<file path="src/rtl/ps_pkg.sv">
// Shared constants for the program-sequencer fetch stage: opcodes, decode field positions, FSM states.
// The HALT state exists only when PS_BKPT_EN is defined.
package ps_pkg;

    localparam int unsigned PS_PMA_W  = 16;
    localparam int unsigned PS_INST_W = 32;

    localparam int unsigned OP_HI    = 31;
    localparam int unsigned OP_LO    = 27;
    localparam int unsigned OP_W     = OP_HI - OP_LO + 1;
    localparam int unsigned BT26_POS = 26;
    localparam int unsigned BT5_HI   = 25;
    localparam int unsigned BT5_LO   = 5;
    localparam int unsigned BT5_W    = BT5_HI - BT5_LO + 1;

    localparam logic [OP_W-1:0] CPT_OP  = 5'b00001;
    localparam logic [OP_W-1:0] IDLE_OP = 5'b11111;

    typedef enum logic [1:0] {
        ST_BOOT  = 2'd0,
        ST_RUN   = 2'd1,
        ST_SLEEP = 2'd2
`ifdef PS_BKPT_EN
        ,
        ST_HALT  = 2'd3
`endif
    } ps_state_e;

endpackage

</file>
<file path="src/rtl/ps_fetch_skid.sv">
// One-entry instruction+pc holding buffer that catches the read returning during a stall.
// A flush drops the held entry; a write wins over a read in the same cycle.
module ps_fetch_skid
    import ps_pkg::*;
#(
    parameter int unsigned PMA_W  = PS_PMA_W,
    parameter int unsigned INST_W = PS_INST_W
) (
    input  logic              clk,
    input  logic              rst,
    input  logic              flush_i,
    input  logic              wr_en_i,
    input  logic [INST_W-1:0] wr_inst_i,
    input  logic [PMA_W-1:0]  wr_pc_i,
    input  logic              rd_en_i,
    output logic              vld_o,
    output logic [INST_W-1:0] inst_o,
    output logic [PMA_W-1:0]  pc_o
);

    logic              vld_q;
    logic [INST_W-1:0] inst_q;
    logic [PMA_W-1:0]  pc_q;

    always_ff @(posedge clk or negedge rst) begin
        if (!rst) begin
            vld_q  <= 1'b0;
            inst_q <= '0;
            pc_q   <= '0;
        end else begin
            if (flush_i) begin
                vld_q <= 1'b0;
            end else if (wr_en_i) begin
                vld_q <= 1'b1;
            end else if (rd_en_i) begin
                vld_q <= 1'b0;
            end
            if (wr_en_i && !flush_i) begin
                inst_q <= wr_inst_i;
                pc_q   <= wr_pc_i;
            end
        end
    end

    assign vld_o  = vld_q;
    assign inst_o = inst_q;
    assign pc_o   = pc_q;

endmodule

</file>
<file path="src/rtl/ps_inst_fetch.sv">
// Program-sequencer fetch stage: PC, synchronous program-memory read, IR and compute-decode outputs.
// Define PS_BKPT_EN to add the breakpoint ports (ps_bkpt_arm/ps_bkpt_addr) and the HALT state.
module ps_inst_fetch
    import ps_pkg::*;
#(
    parameter int unsigned      PMA_W     = PS_PMA_W,
    parameter int unsigned      INST_W    = PS_INST_W,
    parameter logic [PMA_W-1:0] RESET_VEC = '0
) (
    input  logic              clk,
    input  logic              rst,
`ifdef PS_BKPT_EN
    input  logic              ps_bkpt_arm,
    input  logic [PMA_W-1:0]  ps_bkpt_addr,
`endif
    input  logic              ps_stall,
    input  logic              ps_jmp_en,
    input  logic [PMA_W-1:0]  ps_jmp_addr,
    input  logic              ps_wake,
    input  logic [INST_W-1:0] ps_pm_data,
    output logic [PMA_W-1:0]  ps_pm_addr,
    output logic              ps_pm_rd,
    output logic              ps_ir_vld,
    output logic [PMA_W-1:0]  ps_ir_pc,
    output logic              cpt_en,
    output logic              bt_26,
    output logic [BT5_W-1:0]  bt_5t25,
    output logic              ps_sleep
);

    ps_state_e          state_q, state_d;
    logic [PMA_W-1:0]   fpc_q;
    logic [PMA_W-1:0]   rd_pc_q;
    logic               resp_vld_q;
    logic               ir_vld_q;
    logic [PMA_W-1:0]   ir_pc_q;
    logic               cpt_en_q;
    logic               bt_26_q;
    logic [BT5_W-1:0]   bt_5t25_q;
    logic               sleep_q;
    logic               sleep_d;

    logic               skid_vld;
    logic [INST_W-1:0]  skid_inst;
    logic [PMA_W-1:0]   skid_pc;

    logic               rd_c;
    logic               load_c;
    logic               skid_wr_c;
    logic               skid_rd_c;
    logic               ld_idle_c;
    logic               stop_c;
    logic               is_cpt_c;
    logic [INST_W-1:0]  ld_inst;
    logic [PMA_W-1:0]   ld_pc;
    logic               unused_low_c;
`ifdef PS_BKPT_EN
    logic               ld_bkpt_c;
`endif

    // IR source selection: skid drains first, then the word returning from memory.
    always_comb begin
        rd_c      = (state_q == ST_RUN) && !ps_stall;
        load_c    = 1'b0;
        skid_rd_c = 1'b0;
        skid_wr_c = 1'b0;
        ld_inst   = ps_pm_data;
        ld_pc     = rd_pc_q;
        if (!ps_jmp_en) begin
            if (ps_stall) begin
                skid_wr_c = resp_vld_q;
            end else if (skid_vld) begin
                load_c    = 1'b1;
                skid_rd_c = 1'b1;
                ld_inst   = skid_inst;
                ld_pc     = skid_pc;
            end else begin
                load_c = resp_vld_q;
            end
        end
        is_cpt_c  = (ld_inst[OP_HI:OP_LO] == CPT_OP);
        ld_idle_c = load_c && (ld_inst[OP_HI:OP_LO] == IDLE_OP);
`ifdef PS_BKPT_EN
        ld_bkpt_c = load_c && ps_bkpt_arm && (ld_pc == ps_bkpt_addr);
        stop_c    = ld_idle_c || ld_bkpt_c;
`else
        stop_c    = ld_idle_c;
`endif
    end

    assign unused_low_c = ^ld_inst[BT5_LO-1:0];

    always_comb begin
        state_d = state_q;
        case (state_q)
            ST_BOOT:  state_d = ST_RUN;
            ST_RUN: begin
                if (!ps_jmp_en) begin
`ifdef PS_BKPT_EN
                    if (ld_bkpt_c) begin
                        state_d = ST_HALT;
                    end else
`endif
                    if (ld_idle_c) begin
                        state_d = ST_SLEEP;
                    end
                end
            end
            ST_SLEEP: if (ps_jmp_en || ps_wake) state_d = ST_RUN;
`ifdef PS_BKPT_EN
            ST_HALT:  if (ps_jmp_en) state_d = ST_RUN;
`endif
            default:  state_d = ST_BOOT;
        endcase
`ifdef PS_BKPT_EN
        sleep_d = (state_d == ST_SLEEP) || (state_d == ST_HALT);
`else
        sleep_d = (state_d == ST_SLEEP);
`endif
    end

    // Jump beats IDLE/breakpoint, which beat the normal post-increment of the fetch pc.
    always_ff @(posedge clk or negedge rst) begin
        if (!rst) begin
            state_q    <= ST_BOOT;
            fpc_q      <= RESET_VEC;
            rd_pc_q    <= '0;
            resp_vld_q <= 1'b0;
            ir_vld_q   <= 1'b0;
            ir_pc_q    <= '0;
            cpt_en_q   <= 1'b0;
            bt_26_q    <= 1'b0;
            bt_5t25_q  <= '0;
            sleep_q    <= 1'b0;
        end else begin
            state_q    <= state_d;
            sleep_q    <= sleep_d;
            resp_vld_q <= rd_c && !ps_jmp_en && !stop_c;
            if (rd_c) begin
                rd_pc_q <= fpc_q;
            end
            if (ps_jmp_en) begin
                fpc_q <= ps_jmp_addr;
            end else if (stop_c) begin
                fpc_q <= ld_pc + PMA_W'(1);
            end else if (rd_c) begin
                fpc_q <= fpc_q + PMA_W'(1);
            end
            if (ps_jmp_en || (!ps_stall && !load_c)) begin
                ir_vld_q  <= 1'b0;
                cpt_en_q  <= 1'b0;
                bt_26_q   <= 1'b0;
                bt_5t25_q <= '0;
            end else if (load_c) begin
                ir_vld_q  <= 1'b1;
                ir_pc_q   <= ld_pc;
                cpt_en_q  <= is_cpt_c;
                bt_26_q   <= is_cpt_c && ld_inst[BT26_POS];
                bt_5t25_q <= is_cpt_c ? ld_inst[BT5_HI:BT5_LO] : '0;
            end
        end
    end

    ps_fetch_skid #(
        .PMA_W  (PMA_W),
        .INST_W (INST_W)
    ) u_skid (
        .clk       (clk),
        .rst       (rst),
        .flush_i   (ps_jmp_en || stop_c),
        .wr_en_i   (skid_wr_c),
        .wr_inst_i (ps_pm_data),
        .wr_pc_i   (rd_pc_q),
        .rd_en_i   (skid_rd_c),
        .vld_o     (skid_vld),
        .inst_o    (skid_inst),
        .pc_o      (skid_pc)
    );

    assign ps_pm_addr = fpc_q;
    assign ps_pm_rd   = rd_c;
    assign ps_ir_vld  = ir_vld_q;
    assign ps_ir_pc   = ir_pc_q;
    assign cpt_en     = cpt_en_q;
    assign bt_26      = bt_26_q;
    assign bt_5t25    = bt_5t25_q;
    assign ps_sleep   = sleep_q;

endmodule

</file>
<file path="config.mk">
export PLATFORM = asap7
export DESIGN_NAME = ps_inst_fetch
export DESIGN_NICKNAME = d
export VERILOG_FILES = /design/src/rtl/ps_pkg.sv /design/src/rtl/ps_fetch_skid.sv /design/src/rtl/ps_inst_fetch.sv
export SDC_FILE = /design/constraint.sdc
export NUM_CORES = 1
export LEC_CHECK = 0
export ABC_AREA = 1
export BUFFER_PORTS_ARGS = -buffer_cell BUFx2_ASAP7_75t_R
export CAP_MARGIN = 20
export CORE_UTILIZATION = 60
export CORNER = TC
export CTS_BUF_LIST = BUFx16f_ASAP7_75t_R
export DETAILED_ROUTE_END_ITERATION = 6
export PLACE_DENSITY = 0.84
export SYNTH_ARGS = -nofsm -noshare
export SYNTH_HDL_FRONTEND = slang
export SYNTH_SLANG_ARGS = --single-unit
</file>
<file path="constraint.sdc">
# times in ps, capacitances in fF
create_clock -name clk -period 1250 [get_ports clk]
set_clock_uncertainty 5 [all_clocks]
set_input_delay 125 -clock clk [delete_from_list [all_inputs] [get_ports clk]]
set_output_delay 125 -clock clk [all_outputs]
set_load 0.5 [all_outputs]
</file>
### Yosys cells after proc, flatten, opt, wreduce, memory -nomap -nowiden

Index checks and enable logic that the tools add are counted.

| operators by class | value |
|---|---|
| eq/ne operators | 5 |
| add/sub/neg operators | 2 |
| bitwise gates (word level) | 1 |
| mux-type cells | 33 |
| reduce and logical (&&, ||, !) cells | 20 |

Operator list:

| cell | number |
|---|---|
| $mux W16 | 6 |
| $mux W32 | 3 |
| $mux W21 | 3 |
| $add A16 B1 Y16 const B | 2 |
| $mux W1 | 17 |
| $logic_and A1 B1 Y1 | 7 |
| $mux W2 | 3 |
| $pmux W2 S3 | 1 |
| $reduce_bool A3 Y1 | 2 |
| $eq A5 B1 Y1 const B | 1 |
| $eq A5 B5 Y1 const B | 1 |
| $logic_not A1 Y1 | 5 |
| $eq A2 B2 Y1 const B | 2 |
| $logic_or A1 B1 Y1 | 3 |
| $eq A2 B1 Y1 const B | 1 |
| $logic_not A2 Y1 | 1 |
| $reduce_and A2 Y1 | 1 |
| $reduce_bool A2 Y1 | 1 |
| $not A1 Y1 | 1 |

| word-level totals | value |
|---|---|
| input bits | 53 |
| register bits after elaboration | 125 |

### Longest topological paths before layout

Gate-level depths: netlist of run 1.

| depth | value |
|---|---|
| word-level depth | 9 |
| gate-level depth with buffers | 18 |

### Cells and area by module

Synthesis of run 1 repeated with hierarchy kept, for this count alone.

| unflattened totals | value |
|---|---|
| cells, all modules | 918 |
| area total of the unflattened synthesis | 123.857 sq um |

Modules (own cells, without submodules):

| module | sequential area each (sq um) | instances | area an instance (sq um) | cells each |
|---|---|---|---|---|
| ps_inst_fetch | 28.431 | 1 | 82.333 | 649 |
| ps_fetch_skid | 18.575 | 1 | 41.524 | 269 |

### Least setup slack after synthesis of run 1

Ideal clock, no wire load.

| timing path | value |
|---|---|
| path kind | input-to-reg |
| start point | input port ps_stall |
| end point | register fpc_q[15] (netlist: ps_pm_addr[15]) |
| required time | 1220.1 ps |
| stages | 17 |
| slack | 774.1 ps |
| arrival | 446.0 ps |
| path buffers | 3 |
| path through | BUFx6f INVx5 NAND3x1 INVx3 OAI21x1 INVx1 NAND2x1 BUFx6f BUFx12f OAI21x1 NAND2x2 NOR2x2 NAND2x1 NOR2x2 NAND3x1 AOI21x1 OAI21x1 |

| between the ends | value |
|---|---|
| word-level cells in the longest chain between the ends | 6 |
| elaborated cells between the ends (all ways) | 14 |

RTL lines:

| element | line | text |
|---|---|---|
| start: declaration | ps_inst_fetch.sv:16 | `input logic ps_stall,` |
| parallel branches: the longest is 6 deep, another holds $add A16 B1 Y16 | -- |  |
| end signal: assignment | ps_inst_fetch.sv:143 | `fpc_q <= ps_jmp_addr;` |
| end signal: assignment | ps_inst_fetch.sv:145 | `fpc_q <= ld_pc + PMA_W'(1);` |
| end signal: assignment | ps_inst_fetch.sv:147 | `fpc_q <= fpc_q + PMA_W'(1);` |
| end: declaration | ps_inst_fetch.sv:32 | `logic [PMA_W-1:0] fpc_q;` |

Parallel ways; which one is timed is not known.
A chain may end at the register's enable or synchronous reset.

### Worst setup path after layout of run 1

| timing path | value |
|---|---|
| start point | input port ps_jmp_en |
| end point | register fpc_q[1] (netlist: ps_pm_addr[1]) |

| between the ends | value |
|---|---|
| word-level cells in the longest chain between the ends | 5 |
| elaborated cells between the ends (all ways) | 9 |

RTL lines:

| element | line | text |
|---|---|---|
| start: declaration | ps_inst_fetch.sv:17 | `input logic ps_jmp_en,` |
| parallel branches: the longest is 5 deep, another holds $add A16 B1 Y16 | -- |  |

Parallel ways; which one is timed is not known.

==> run_results.csv, run 1 <==
group,metric,value,unit
run_status,outcome,"finished clean",
place,dp_hpwl,1380,µm
critical_path,cp_slowest_cell,"NAND3x1",
floorplan,die-height,15.0,µm
power,p_leak,77.8,nW
sta,max_slew.worst_pin.slew,238,ps
synth,synth_comb_area_leader,"simple AND/OR/NAND/NOR gates",
cts,hold_buffers,0,
routing,route.vias.total,7159,
global_routing,grt_first_pass_wirelength,3210,µm
place,place_congestion,0.553,
cts,cts_tree,"built",
critical_path,r2r-start,"u_skid.vld_o$_DFFE_PN0P_",
critical_path,crit_path_max_fanout,45,
final_layout,insertedDiodeCount,0,
floorplan,start_util,0.617,
sta,timing.fmax,1230,MHz
routing,drt_iter0_markers,143,
sta,slew_headroom,0.256,
final_layout,fill_cells,875,
sta,setup-violations-final,0,
critical_path,critPathLaunch,"ps_jmp_en",
power,irDropWorstVdd,1510,µV
synth,yosys_warnings,1,
floorplan,std_cell_rows,47,
synth,syn_inst,736,
critical_path,slowest_delay,136,ps
min_path,hp-class,"reg -> reg",
global_routing,grt_pass1_vias,6416,
final_layout,multi_input_area,47.4,µm²
critical_path,cp-end-kind,"flip-flop",
sta,tns,0,ps
synth,synth_compound_area_frac,0.230,
cts,clock_latency,62,ps
sta,rsz0062_at_grt,"no",
cts,cts_root_buffer,"BUFx16f",
floorplan,core,164,µm²
cts,h-tree-depth,4,
floorplan,die_area,225,µm²
power,power.density,3460,nW/µm²
routing,drc,0,
final_layout,regArea,45.1,µm²
synth,yosysSeqAreaShare,0.444,
synth,avgSynthCellArea,0.138,µm²
critical_path,required,1282,ps
final_layout,final_cell_mix,"DFFASRHQNx1, TIEHIx1, AO21x1",
place,io_buffers,105,
min_path,worstHoldStart,"ps_pm_addr[6]$_DFFE_PN0P_",
routing,wire_per_inst,1.88,µm
cts,clk_pin_slew,11,ps
routing,routed_wl,1960,µm
global_routing,grtUsageTotal,0.109,
global_routing,overflow,0,
synth,synth-seq-cells,119,
critical_path,crit_arrival,847,ps
routing,postRouteAntennaNets,0,
sta,period_minus_slack,815,ps
final_layout,design_area,120,µm²
floorplan,boundaryPins,111,
sta,finalHoldViolCount,0,
global_routing,grt_start_max_net_pins,76,
synth,synthSimpleGateAreaFrac,0.237,
final_layout,nNetsFinal,991,
cts,cts_setup_buffers,0,
synth,synthXorXnorAreaFrac,0,
critical_path,worstSetupPathType,"in -> reg",
cts,numCtsBuffers,17,
final_layout,area_growth,18.0,%
critical_path,crit_chain,"BUFx2, INVx4, NAND3x1, INVx3, OAI21x1, NOR2x2, NAND2x2, INVx2, OR3x1, BUFx3, INVx1, AO21x1, OA22x2",
routing,drt_first_pass_iters,4,
cts,clockBufferDepth,2,
cts,cts.sinks,119,
critical_path,start_kind,"input port",
place,place_area,113,µm²
routing,via_per_inst,6.85,
final_layout,final_layout_size_suffix_gt1_frac,0.206,
cts,cts_resized,0,
synth,netlist_area,101,µm²
sta,period_share,0.652,
synth,synth_cell_types,32,
synth,synth_fa_ha_area_frac,0,
sta,timing.final.max_slew_violations,0,
floorplan,die_w,15.0,µm
run,drv_cap,0,
-- metal layers --
| metal | vias up | GRT usage | wire length (µm) |
|---|---|---|---|
| M1 | 2678 | - | - |
| M2 | 3870 | 0.280 | 741 |
| M3 | 536 | 0.199 | 900 |
| M4 | 75 | 0.0343 | 258 |
| M5 | 0 | 0.0284 | 64 |
| M6 | 0 | 0 | 0 |
| M7 | - | 0 | 0 |
-- logic make-up after synthesis --
| logic type | Yosys count |
|---|---|
| AOI/OAI and AO/OA | 228 |
| buffers and inverters | 146 |
| DFF | 119 |
| other | 1 |
| and+or+nand+nor | 242 |
-- path summary, 6_finish.rpt --
kind	endpoint	slack, ps	cells past startpoint
max reg2reg	ps_pm_addr[1]$_DFFE_PN0P_	584	12
max	ps_pm_addr[1]$_DFFE_PN0P_	435	13
min reg2reg	ps_pm_addr[6]$_DFFE_PN0P_	62	1
min	ps_pm_addr[6]$_DFFE_PN0P_	62	1
max in group asynchronous	bt_5t25[20]$_DFFE_PN0P_	974	2
min in group asynchronous	ps_ir_pc[8]$_DFFE_PN0P_	70	1
-- worst max-delay path, delay by kind of cell --
kind	cells	cell delay, ps
AOI/OAI and AO/OA	3	78
and+or+nand+nor	4	296
buffers and inverters	6	305
-- power breakdown --
| group | leakage (nW) | switching, mW | internal [mW] |
|---|---|---|---|
| Sequential | 19.7 | 0.0192 | 0.128 |
| Combinational | 48.2 | 0.0618 | 0.0517 |
| Clock | 9.85 | 0.0559 | 0.0968 |
| Total | 77.8 | 0.137 | 0.277 |
-- registers in the layout, summed over array words and instances, names as in the netlist, 16 cells and up --
| name | cells |
|---|---|
| bt_5t25 | 21 |
| u_skid.pc_o | 16 |
| u_skid.inst_o | 27 |
| ps_ir_pc | 16 |
| rd_pc_q | 16 |
| ps_pm_addr | 16 |
-- synth_stat cells --
cell type / count / area share
AND2x2: 13 / 0.011
AND3x1: 11 / 0.0095
AO21x1: 116 / 0.10
AO22x1: 3 / 0.0039
AO22x2: 1 / 0.0014
AO32x1: 22 / 0.025
AOI21x1: 13 / 0.015
AOI22x1: 1 / 0.0014
BUFx12f: 2 / 0.0052
BUFx2: 32 / 0.023
BUFx3: 5 / 0.0043
BUFx4f: 1 / 0.0011
BUFx6f: 7 / 0.010
DFFASRHQNx1: 119 / 0.44
INVx1: 94 / 0.041
INVx2: 2 / 0.0011
INVx3: 1 / 0.00072
INVx4: 1 / 0.00086
INVx5: 1 / 0.0010
NAND2x1: 58 / 0.050
NAND2x2: 14 / 0.020
NAND3x1: 23 / 0.036
NOR2x1: 111 / 0.096
NOR2x2: 7 / 0.010
OA21x2: 10 / 0.010
OA22x2: 1 / 0.0014
OAI21x1: 57 / 0.066
OAI22x1: 4 / 0.0057
OR2x2: 2 / 0.0017
OR3x1: 2 / 0.0017
OR5x1: 1 / 0.0011
TIEHIx1: 1 / 0.00043
-- area by class of cell --
| type | instances | area share |
|---|---|---|
| Multi-Input combinational cell | 470 | 0.396 |
| Sequential cell | 119 | 0.377 |
| Timing Repair Buffer | 112 | 0.0691 |
| Clock buffer | 17 | 0.0455 |
| Tie cell | 119 | 0.0435 |
| Inverter | 99 | 0.0375 |
| Tap cell | 94 | 0.0229 |
| Clock inverter | 15 | 0.00913 |
-- metrics by stage --
step	power (mW)	std cells	utilization	hold WS [ps]	setup slack, ps
2_1_floorplan	0.239	854	-	56.7	774
4_1_cts	0.415	1045	0.728	62.5	449
3_3_place_gp	0.260	1013	0.689	61.6	394
5_1_grt	0.426	1045	0.728	64.2	409
3_5_place_dp	0.262	1013	0.689	62.4	391
6_report	0.414	1045	0.728	61.9	435
No activity file was read; power rests on OpenSTA's default activity.
==> inputs of run 2 (changes only) <==
Settings changed: ABC_AREA 1 to 0, CORE_UTILIZATION 60 to 52, PLACE_DENSITY 0.84 to 0.78.
Clock period 1250 ps to 670 ps, I/O delays scaled along.
==> run 2 against run 1 <==
Worst setup slack got worse by 260 ps. Via count fell by 5.0%. Die area increased by 6.3%. Global-route usage down 0.95 points. Wire length down 1.8%. Count of clock-buffer cells in the layout did not move. Critical path depth is 4 lower. Flip-flop and latch count unchanged. Sequential share of layout area grew 1.7 points. Area after synthesis down 7.1%. Power grew 59%. Cell area down 4.3%. Critical endpoint is now ps_pm_addr[15]$_DFFE_PN0P_.
==> run_results.csv, run 2 <==
group,metric,value,unit
run_status,outcome,"finished clean",
floorplan,start_util,0.532,
synth,yosysTopAreaCell,"DFFASRHQNx1",
synth,syn_inst,652,
place,dp_hpwl,1370,µm
floorplan,std_cell_rows,49,
run,drv_cap,0,
global_routing,grt_pass1_vias,6298,
synth,yosys.cell_count.top_type,"DFFASRHQNx1",
routing,drt_iter0_markers,165,
final_layout,nNetsFinal,914,
critical_path,cp-end-kind,"flip-flop",
power,irDropWorstVdd,2020,µV
cts,cts_resized,0,
cts,cts_setup_buffers,0,
routing,wire_per_inst,1.98,µm
synth,synth_area_leaders,"DFFASRHQNx1, AO21x1, NAND2x1",
critical_path,rr_worst_depth,9,
floorplan,core,177,µm²
power,power.density,5750,nW/µm²
critical_path,crit_chain,"NOR3x1, BUFx3, AND2x2, AO21x1, OR5x1, AND2x4, OR3x1, OR4x1, OA211x2",
critical_path,worstSetupPathType,"reg -> reg",
global_routing,grt_start_max_net_pins,78,
routing,via_per_inst,6.99,
cts,hold_buffers,0,
critical_path,required,715,ps
floorplan,die_area,239,µm²
sta,slew_headroom,0.182,
sta,setup-violations-final,0,
routing,drt_first_pass_iters,4,
final_layout,final_layout_size_suffix_gt1_frac,0.316,
synth,synthDominantCellAreaShare,0.478,
synth,synth-seq-cells,119,
floorplan,die_w,15.5,µm
critical_path,r2r-start,"u_skid.vld_o$_DFFE_PN0P_",
synth,synthArstFlopShare,1.00,
final_layout,final_cell_mix,"DFFASRHQNx1, TIEHIx1, BUFx2",
synth,netlist_area,94.3,µm²
synth,ys_top_cells_by_count,"DFFASRHQNx1, AO21x1, INVx1",
critical_path,slowest_delay,92,ps
sta,layout_setup_ws,176,ps
synth,yosys_warnings,1,
sta,rsz0062_at_grt,"no",
cts,cts.sinks,119,
routing,routed_wl,1930,µm
final_layout,largest_reg_flops,27,
final_layout,insertedDiodeCount,0,
min_path,hp-class,"in -> async",
power,total_power,659,µW
cts,h-tree-depth,4,
critical_path,cp.depth,9,
critical_path,crit_arrival,538,ps
critical_path,cp_slowest_cell,"DFFASRHQNx1",
sta,finalHoldViolCount,0,
sta,period_minus_slack,494,ps
synth,synth_cell_types,36,
final_layout,area_growth,21.5,%
place,io_buffers,105,
critical_path,critPathBufInv,1,
global_routing,grtUsageTotal,0.0997,
sta,period_share,0.737,
final_layout,design_area,115,µm²
power,p_leak,80.0,nW
cts,clock_latency,62,ps
critical_path,rrSetupSlack,176,ps
place,place_congestion,0.593,
cts,cts_root_buffer,"BUFx16f",
cts,clk_pin_slew,11,ps
global_routing,grt_first_pass_wirelength,3120,µm
sta,timing.final.max_slew_violations,0,
place,dp_slack,131,ps
synth,ys.flop_type,"DFFASRHQNx1",
cts,cts_tree,"built",
routing,route.vias.total,6799,
global_routing,overflow,0,
cts,numCtsBuffers,17,
floorplan,boundaryPins,111,
critical_path,r2r-end,"ps_pm_addr[15]$_DFFE_PN0P_",
routing,postRouteAntennaNets,0,
critical_path,crit_path_max_fanout,20,
critical_path,start_kind,"flip-flop",
critical_path,cp_top_family,"simple AND/OR/NAND/NOR gates",
synth,avgSynthCellArea,0.145,µm²
place,place_area,108,µm²
sta,max_slew.worst_pin.slew,262,ps
routing,drc,0,
sta,tns,0,ps
cts,clockBufferDepth,2,
sta,timing.fmax,2030,MHz
synth,yosysSeqAreaShare,0.478,
sta,hold_ws,19.4,ps
floorplan,die-height,15.5,µm
run 2: cell types whose count changed after synthesis, moves of 21 or more:
| cell | previous run | this run |
|---|---|---|
| AO21x1 | 116 | 70 |
| OA21x2 | 10 | 52 |
| OAI21x1 | 57 | 10 |
| AND2x2 | 13 | 45 |
| NOR2x1 | 111 | 42 |
| INVx1 | 94 | 68 |
| AO32x1 | 22 | 1 |
run 2: layer usage:
metal | wire (µm) | track usage
M2 | 719 | 0.239
M3 | 915 | 0.188
M4 | 215 | 0.0306
M5 | 77 | 0.0342
M6 | 0 | 0
M7 | 0 | 0
run 2: how the worst max path moves through the flow:
stage | from | to
finish | u_skid.vld_o$_DFFE_PN0P_ | ps_pm_addr[15]$_DFFE_PN0P_
global route | u_skid.vld_o$_DFFE_PN0P_ | ps_pm_addr[15]$_DFFE_PN0P_
CTS | u_skid.vld_o$_DFFE_PN0P_ | ps_pm_addr[15]$_DFFE_PN0P_
detailed placement | ps_jmp_en | ps_pm_addr[15]$_DFFE_PN0P_
global placement | ps_jmp_en | ps_pm_addr[15]$_DFFE_PN0P_
floorplan | ps_stall | ps_pm_addr[15]$_DFFE_PN0P_
run 2: layout make-up:
cell class,count,area [µm²]
fillers,929,62.6
flip-flops and latches,119,45.1
multi-input cells,421,42.9
repair buffers,115,9.01
clock buffers,17,5.45
tie cells,119,5.21
inverters,68,2.97
well taps,98,2.86
clock inverters,15,1.09
run 2: kinds of logic after synthesis:
family | after synthesis | share of synthesized area
compound gates | 207 | 0.243
simple gates | 206 | 0.199
flops | 119 | 0.478
buf+inv | 111 | 0.0663
xor+xnor | 8 | 0.0136
other cells | 1 | 0.000464
run 2: stage by stage:
stage | instances | utilization
floorplan | 770 | -
global placement | 939 | 0.607
detailed placement | 939 | 0.607
CTS | 971 | 0.644
global route | 972 | 0.647
finish | 972 | 0.647
run 2: power by group:
group | total, mW | internal, mW | leakage, nW | switching, mW
Sequential | 0.240 | 0.215 | 20.5 | 0.0253
Clock | 0.286 | 0.181 | 9.85 | 0.105
Combinational | 0.133 | 0.0681 | 49.6 | 0.0648
Total | 0.659 | 0.464 | 80.0 | 0.195
